[config.mk]
export PLATFORM = asap7
export DESIGN_NAME = rr_busarbiter
export DESIGN_NICKNAME = d
export VERILOG_FILES = /design/src/rtl/rr_busarbiter.sv
export SDC_FILE = /design/constraint.sdc
export NUM_CORES = 1
export LEC_CHECK = 0
export BUFFER_PORTS_ARGS = -buffer_cell BUFx3_ASAP7_75t_R
export CAP_MARGIN = 20
export CORE_ASPECT_RATIO = 0.5
export CORE_UTILIZATION = 30
export CORNER = TC
export CTS_BUF_LIST = BUFx2_ASAP7_75t_R
export DETAILED_ROUTE_END_ITERATION = 8
export SYNTH_ARGS = -nofsm -noshare
export SYNTH_HDL_FRONTEND = slang
export SYNTH_SLANG_ARGS = --single-unit
[constraint.sdc]
# times in ps, capacitances in fF
create_clock -name CLK -period 279 [get_ports CLK]
set_input_delay 27.9 -clock CLK [delete_from_list [all_inputs] [get_ports CLK]]
set_output_delay 27.9 -clock CLK [all_outputs]
set_load 3 [all_outputs]
[src/rtl/rr_busarbiter.sv]
// rr_busarbiter: round-robin arbiter that funnels single-beat load/store
// requests from NCORES cores onto one downstream bus port.
//
// Ports
//   CLK, RST_X            clock (rising edge) and asynchronous active-low reset
//   init_done             enables new arbitration decisions
//   req_le/req_we         per-core one-cycle load/store strobes
//   req_lock              per-core atomic hold request
//   req_addr/wdata/ctrl   per-core request payload, core i at slice i
//   core_busy             per-core transaction outstanding
//   core_rdata            per-core last returned read data
//   m_le/m_we/m_addr/m_wdata/m_ctrl  downstream request
//   m_busy/m_rdata        downstream handshake and read data
//   grant                 index of the currently granted core
//   locked                grant is held for an atomic sequence
//   err                   sticky protocol error flag
module rr_busarbiter #(
    parameter int NCORES = 4,
    parameter int AW     = 32,
    parameter int DW     = 32,
    parameter int IW     = $clog2(NCORES)
) (
    input  logic                 CLK,
    input  logic                 RST_X,
    input  logic                 init_done,
    input  logic [NCORES-1:0]    req_le,
    input  logic [NCORES-1:0]    req_we,
    input  logic [NCORES-1:0]    req_lock,
    input  logic [NCORES*AW-1:0] req_addr,
    input  logic [NCORES*DW-1:0] req_wdata,
    input  logic [NCORES*3-1:0]  req_ctrl,
    output logic [NCORES-1:0]    core_busy,
    output logic [NCORES*DW-1:0] core_rdata,
    output logic                 m_le,
    output logic                 m_we,
    output logic [AW-1:0]        m_addr,
    output logic [DW-1:0]        m_wdata,
    output logic [2:0]           m_ctrl,
    input  logic                 m_busy,
    input  logic [DW-1:0]        m_rdata,
    output logic [IW-1:0]        grant,
    output logic                 locked,
    output logic                 err
);

    typedef enum logic [1:0] {
        ST_IDLE  = 2'd0,
        ST_ISSUE = 2'd1,
        ST_WAIT  = 2'd2
    } state_t;

    state_t                state_r, state_next_s;
    logic [NCORES-1:0]     pend_r;
    logic [NCORES-1:0]     strobe_s, cap_s, clr_s;
    logic [NCORES*AW-1:0]  slot_addr_r;
    logic [NCORES*DW-1:0]  slot_wdata_r;
    logic [NCORES*3-1:0]   slot_ctrl_r;
    logic [NCORES-1:0]     slot_le_r, slot_we_r;
    logic [IW-1:0]         grant_r, winner_s, idx_s;
    logic                  found_s, select_s, complete_s, idle_err_s, dup_err_s;
    logic                  locked_r, err_r, m_le_r, m_we_r;
    logic [AW-1:0]         m_addr_r;
    logic [DW-1:0]         m_wdata_r;
    logic [2:0]            m_ctrl_r;
    logic [NCORES*DW-1:0]  core_rdata_r;

    // A strobe is captured only into an empty slot; a strobe into a full slot is a protocol error.
    assign strobe_s  = req_le | req_we;
    assign cap_s     = strobe_s & ~pend_r;
    assign dup_err_s = |(strobe_s & pend_r);

    // Winner search: scanning from grant+NCORES down to grant+1 lets the nearest pending index win; grant itself is last.
    always_comb begin
        idx_s    = '0;
        winner_s = grant_r;
        found_s  = 1'b0;
        if (locked_r) begin
            found_s = pend_r[grant_r];
        end else begin
            for (int k = NCORES; k >= 1; k--) begin
                idx_s    = IW'((int'(grant_r) + k) % NCORES);
                winner_s = pend_r[idx_s] ? idx_s : winner_s;
            end
            found_s = |pend_r;
        end
    end

    // Next-state and control strobes of the IDLE/ISSUE/WAIT sequencer.
    always_comb begin
        state_next_s = state_r;
        select_s     = 1'b0;
        complete_s   = 1'b0;
        idle_err_s   = 1'b0;
        case (state_r)
            ST_IDLE: begin
                if (m_busy) begin
                    idle_err_s = 1'b1;
                end else if (init_done && found_s) begin
                    select_s     = 1'b1;
                    state_next_s = ST_ISSUE;
                end else begin
                    state_next_s = ST_IDLE;
                end
            end
            ST_ISSUE: begin
                if (m_busy) begin
                    state_next_s = ST_WAIT;
                end else begin
                    state_next_s = ST_ISSUE;
                end
            end
            ST_WAIT: begin
                if (!m_busy) begin
                    complete_s   = 1'b1;
                    state_next_s = ST_IDLE;
                end else begin
                    state_next_s = ST_WAIT;
                end
            end
            default: begin
                state_next_s = ST_IDLE;
            end
        endcase
    end

    // One-hot clear of the granted core's pending bit on completion.
    always_comb begin
        clr_s = '0;
        if (complete_s) begin
            clr_s[grant_r] = 1'b1;
        end else begin
            clr_s = '0;
        end
    end

    // Sequencer state register.
    always_ff @(posedge CLK or negedge RST_X) begin
        if (!RST_X) begin
            state_r <= ST_IDLE;
        end else begin
            state_r <= state_next_s;
        end
    end

    // Per-core request slots and pending flags.
    always_ff @(posedge CLK or negedge RST_X) begin
        if (!RST_X) begin
            pend_r       <= '0;
            slot_addr_r  <= '0;
            slot_wdata_r <= '0;
            slot_ctrl_r  <= '0;
            slot_le_r    <= '0;
            slot_we_r    <= '0;
        end else begin
            pend_r <= (pend_r | cap_s) & ~clr_s;
            for (int i = 0; i < NCORES; i++) begin
                if (cap_s[i]) begin
                    slot_addr_r[i*AW +: AW]  <= req_addr[i*AW +: AW];
                    slot_wdata_r[i*DW +: DW] <= req_wdata[i*DW +: DW];
                    slot_ctrl_r[i*3 +: 3]    <= req_ctrl[i*3 +: 3];
                    slot_le_r[i]             <= req_le[i];
                    slot_we_r[i]             <= req_we[i];
                end
            end
        end
    end

    // Downstream request registers, grant index and lock flag.
    always_ff @(posedge CLK or negedge RST_X) begin
        if (!RST_X) begin
            grant_r   <= '0;
            locked_r  <= 1'b0;
            m_le_r    <= 1'b0;
            m_we_r    <= 1'b0;
            m_addr_r  <= '0;
            m_wdata_r <= '0;
            m_ctrl_r  <= 3'd0;
        end else begin
            if (select_s) begin
                grant_r   <= winner_s;
                m_le_r    <= slot_le_r[winner_s];
                m_we_r    <= slot_we_r[winner_s];
                m_addr_r  <= slot_addr_r[int'(winner_s)*AW +: AW];
                m_wdata_r <= slot_wdata_r[int'(winner_s)*DW +: DW];
                m_ctrl_r  <= slot_ctrl_r[int'(winner_s)*3 +: 3];
            end else if (state_r == ST_ISSUE && m_busy) begin
                m_le_r <= 1'b0;
                m_we_r <= 1'b0;
            end
            // Lock follows the winner at selection; otherwise any IDLE edge without the holder's lock releases it.
            if (state_r == ST_IDLE) begin
                if (select_s) begin
                    locked_r <= req_lock[winner_s];
                end else if (!req_lock[grant_r]) begin
                    locked_r <= 1'b0;
                end
            end
        end
    end

    // Returned data per core and the sticky error flag.
    always_ff @(posedge CLK or negedge RST_X) begin
        if (!RST_X) begin
            core_rdata_r <= '0;
            err_r        <= 1'b0;
        end else begin
            if (complete_s) begin
                core_rdata_r[int'(grant_r)*DW +: DW] <= m_rdata;
            end
            if (dup_err_s || idle_err_s) begin
                err_r <= 1'b1;
            end
        end
    end

    assign core_busy  = pend_r;
    assign core_rdata = core_rdata_r;
    assign m_le       = m_le_r;
    assign m_we       = m_we_r;
    assign m_addr     = m_addr_r;
    assign m_wdata    = m_wdata_r;
    assign m_ctrl     = m_ctrl_r;
    assign grant      = grant_r;
    assign locked     = locked_r;
    assign err        = err_r;

endmodule

Word-level counts from Yosys, hierarchy flattened
Index checks and enable logic that the tools add are counted.
- flip-flop bits (word level): 483
- bits of input ports: 316
- add/sub/neg operators: 5
- muxes and demuxes: 45
- shift-type cells: 5
- reduce and logical (&&, ||, !) cells: 9
- bitwise gates (word level): 7
- multiply operators: 1
- order comparisons: 7
- eq/ne operators: 4
- operators by type and width (cell ; count):
    $shiftx 128x8->32 ; 2
    $bwmux 128 ; 1
    $shift 32x33->128 const A ; 1
    $shiftx 32x33->128 ; 1
    $neg 7->33 ; 1
    $mux 1 ; 24
    $bmux 1 s2 ; 9
    $lt 2x3->1 const B ; 6
    $mux 2 ; 8
    $and 4x4->4 ; 3
    $shiftx 12x5->3 ; 1
    $not 4->4 ; 2
    $or 4x4->4 ; 2
    $reduce_or 4->1 ; 2
    $pmux 2 s3 ; 1
    $add 2x1->2 const B ; 2
    $add 2x2->2 const B ; 2
    $mul 2x2->4 const B ; 1
    $mux 4 ; 1
    $ne 2x2->1 const B ; 2
    $logic_and 1x1->1 ; 3
    $demux 1 s2 ; 1
    $eq 2x1->1 const B ; 1
    $eq 2x2->1 const B ; 1
    5 further kinds ; 5

Logic depth before layout (Yosys ltp)
- depth in word-level cells: 11
- mapped depth: 10
- depth with buffers taken out: 6

Worst setup path before layout
Ideal clock, no wire load.
- kind: flip-flop to flip-flop
- start: register locked_r, in the netlist locked
- end: register m_wdata_r[20], in the netlist m_wdata[20]
- path buffers: 2
- data required time: 257.5 ps
- data arrival time: 291.6 ps
- cell stages (with the launch flop): 8
- clock period less this slack: 313.1 ps
- setup slack: -34.1 ps
- cells stage by stage: DFFASRHQNx1 > INVx2 > OR5x1 > OA31x2 > NAND2x1 > BUFx3 > BUFx3 > AO221x1
- word-level cells in the longest chain between the ends: 5
- ends and longest elaborated chain (what ; RTL line ; source):
    from (decl) ; 61 ; logic locked_r, err_r, m_le_r, m_we_r;
    from (signal assigned) ; 193 ; locked_r <= req_lock[winner_s];
    parallel branches: the longest is 5 deep, another holds $shiftx 128x8->32 ; n/a ;
    to (signal assigned) ; 184 ; m_wdata_r <= slot_wdata_r[int'(winner_s)*DW +: DW];
    to (decl) ; 63 ; logic [DW-1:0] m_wdata_r;
Parallel ways; which one is timed is not known.
A chain may end at the register's enable or synchronous reset.

Worst setup path after layout
- start: register grant_r[1], in the netlist grant[1]
- end: register m_addr_r[23], in the netlist m_addr[23]
- word-level cells in the longest chain between the ends: 9
- ends and longest elaborated chain (what ; RTL line ; source):
    from (decl) ; 59 ; logic [IW-1:0] grant_r, winner_s, idx_s;
    from (signal assigned) ; 180 ; grant_r <= winner_s;
    $add 2x1->2 ; 81 ; idx_s = IW'((int'(grant_r) + k) % NCORES);
    $bmux 1 s2 ; 82 ; winner_s = pend_r[idx_s] ? idx_s : winner_s;
    $mux 1 (not written as such) ; 82 ;
    $mux 2 (4 in series) ; 82 ;
    $mux 2 ; 77 ; if (locked_r) begin
    $shiftx 128x8->32 ; 183 ; m_addr_r <= slot_addr_r[int'(winner_s)*AW +: AW];
    to (signal assigned) ; 183 ;
    to (decl) ; 62 ; logic [AW-1:0] m_addr_r;
Several ways; a longest one is shown, not always the timed one. The select of a mux whose other input is x is not followed.

==> key figures <==
GRT
  – Grt ovf: 0
  – Total routing resource utilization after global routing: 9.688%
  – Pin count of the biggest net entering global routing: 67
  – Vias in the first global route: 26810
  – Wire length of the first global-routing pass: 14970 um

Timing
  – Fin Setup TNS: -7371 ps
  – Final period utilization: 123.5%
  – Number of slew-limit violations in the final report: 0
  – Worst-margin pin slew: 159.0 ps
  – Worst slew margin: between 50% and 60%
  – Final hold viol count: 112
  – Post-route clock skew: 14.72 ps
  – Worst hold margin: -48.65 ps
  – Maximum clock rate: 2.902 GHz
  – Least setup slack across all paths after layout: -65.64 ps
  – Setup repair after global routing missed its margin: yes
  – Min Clock Period, post-route: 344.6 ps
  – Setup violations, final: ~290

Status
  – Failing checks: hold timing, setup timing
  – Status: finished with violations

Power
  – Total power consumption of the routed design: roughly 11000 uW
  – Worst VDD drop: 0.006592 V
  – Leakage: 0.4210 uW
  – Power per cell area: 20940 nW/um^2

Worst setup path
  – Capture point of the worst reg-to-reg path: m_addr[23]
  – Kind of end point of the critical path: flip-flop
  – Capturing element of the worst setup path: m_addr[23]
  – R2R cell count: 8
  – Arrival time of the worst setup path: 459 ps
  – Reg-to-reg critical path startpoint: grant[1]
  – Setup slack of the most critical reg-to-reg path: -66 ps
  – Crit start category: flip-flop
  – Start point of the critical path: grant[1]
  – Largest fanout on the critical path: 30
  – Data required time at the worst endpoint: 393 ps
  – Worst Setup Path Type: flip-flop to flip-flop

Synthesis
  – Yosys warning total: 1
  – Share of the synthesized area in the top cell type: 56.18%
  – Syn Area/Cell: 0.1571 sq um
  – Sequential element share of the synthesized area: 56.18%
  – Library cells used by synthesis: 37
  – Synthesized area: ~330 sq um
  – Cell accounting for the most synthesized area: DFFASRHQNx1
  – Top cells by area, synth: DFFASRHQNx1 (56%), AO21x1 (12%), NOR2x1 (11%)
  – Cell count after synthesis: 2075
  – Flip-flop and latch count after synthesis: 483

Floorplan
  – Floorplan core area: between 1000 and 1500 sq um
  – X dimension of the die: between 40 and 50 um
  – Std cell rows: 86
  – Number of top-level pins: 521
  – Die footprint: 1230 sq um
  – Vert. Die Dim: about 25 um
  – Starting density of the core: 30.15%

Finish
  – Layout Nets: between 5000 and 6000
  – Ant. Diodes: 0
  – Most common cell after layout, fill and taps aside: BUFx2
  – Final core occ: 50.25%
  – Area growth from synthesis to final layout: 66.65%
  – Layout filler cell count: 4644
  – Final Non-Filler Cells: around 5000
  – Fraction of layout cells with a size suffix above 1: 51.72%
  – Most used cells in the layout excluding fill and tap cells: BUFx2 (1631), BUFx3 (586), DFFASRHQNx1 (483), TIEHIx1 (483), AO21x1 (447)

Routing
  – DR vias/cell: 6.546
  – Antenna violation net count after detailed routing: 0
  – Starting DRC count in detailed routing: roughly 760
  – Avg WL per Cell: 2.353 um
  – Vias: 32640
  – Drt drc: 0
  – Pre-Repair DR Iteration Count: 4
  – Drt total wl: 11730 um

Placed design
  – Count of port buffers added during placement: 520
  – Dpl hpwl: approximately 7000 um
  – Routability congestion estimate: just under 0.6
  – Number of cells after detailed placement: 3284

CTS
  – Number of CTS-inserted buffers: 83
  – CTS tree: built
  – Worst-skew pair later-pin latency: 127 ps
  – Number of sinks driven by the clock tree: 483
  – Root cell of the clock tree: BUFx2
  – Clock buffer depth: 3
  – Clock H-tree levels: 3
  – Clock-pin transition on the worst setup and hold timing paths: 28 ps

Min path
  – Hold crit path type: primary input to flip-flop

Job
  – # Max-Cap Violations: 0
==> where the power goes <==
part           leakage, uW  total, uW  switching [uW]  internal [uW]
clock network      0.00842       1180             774            404
registers           0.0869       4420             836           3580
logic                0.326       5780            2730           3050
==> logic make-up after synthesis <==
logic type / count (synthesis) / synth area share, %
xor gates and xnor gates: 1 / 0.04921
AOI/OAI and AO/OA: 675 / 22.11
and+or+nand+nor: 545 / 14.79
DFF: 483 / 56.18
other: 1 / 0.01342
buffers and inverters: 370 / 6.862
==> synth_stat cells <==
cell	instances
BUFx4f	1
INVx1	204
OA21x2	3
BUFx6f	6
AND5x1	1
OAI21x1	37
OR5x1	1
NAND2x1	9
AOI21x1	37
BUFx12f	3
BUFx3	20
INVx2	3
OA222x2	1
INVx5	1
OR4x1	1
AO221x1	70
NOR2x1	414
XOR2x2	1
DFFASRHQNx1	483
INVx4	1
AND2x4	2
TIEHIx1	1
AOI211x1	70
OR2x2	2
BUFx2	129
AND2x2	3
AND4x1	5
AO32x1	3
AO21x2	1
OAI22x1	1
AND3x1	105
AO21x1	447
NAND3x2	1
OA31x2	2
OA211x2	3
INVx3	2
NAND2x2	1
==> per-stage QoR <==
step	instance area (sq um)	worst slack, ps
3_3_place_gp	405.0	-40.42
5_1_grt	543.1	-67.09
2_1_floorplan	348.2	-25.38
4_1_cts	473.2	-54.89
3_5_place_dp	405.0	-43.32
6_report	543.1	-65.64
==> flip-flops by register name, summed over array words and instances (netlist names), 2 cells and up <==
signal and cells:
core_busy 4, core_rdata 128, grant 2, m_addr 32, m_ctrl 3, m_wdata 32
slot_addr_r 128, slot_ctrl_r 12, slot_le_r 4, slot_wdata_r 128, slot_we_r 4, state_r 2
==> worst max-delay path, cell delays in order, from the launching register on <==
cell and delay (ps):
DFFASRHQNx1 82, BUFx3 33, NAND2x1 11, OA21x2 24
AO21x2 33, NAND2x2 24, BUFx10 31, AOI211x1 33
AO221x1 36
==> routing by layer <==
layer	wire [um]	global-route usage (%)	part of all wire, %
M6	0	0.005008	0
M4	1088	2.330	9.3
M5	983	4.646	8.4
M2	3422	19.23	29
M3	6238	21.08	53
M7	0	0.004533	0
==> cell type report <==
type | instances | area, sq um | area share [%]
Multi-Input combinational cell | 1221 | 124.3 | 22.88
Inverter | 211 | 9.477 | 1.745
Sequential cell | 483 | 183.1 | 33.71
Clock buffer | 110 | 8.019 | 1.476
Timing Repair Buffer | 2246 | 189.9 | 34.96
Tie cell | 483 | 21.13 | 3.890
Tap cell | 216 | 6.299 | 1.160
Clock inverter | 16 | 0.9914 | 0.1825
==> worst min-delay path by stage <==
| stage | start | end | depth (start not counted) |
|---|---|---|---|
| after global routing | req_lock[2] | locked | 3 |
| final | req_lock[2] | locked | 3 |
| after detailed placement | RST_X | core_rdata[16] | 1 |
| after CTS | req_wdata[45] | slot_wdata_r[45] | 2 |
| after global placement | RST_X | core_rdata[15] | 1 |
| after floorplan | RST_X | core_busy[0] | 0 |
==> what timing repair did <==
item,CTS,global route
pin swaps,15,27
setup endpoints to repair,109,479
hold buffers,690,832
hold endpoints to repair,898,368
setup buffers,17,18
gates cloned,14,10
Power figures use the tool's default switching activity.
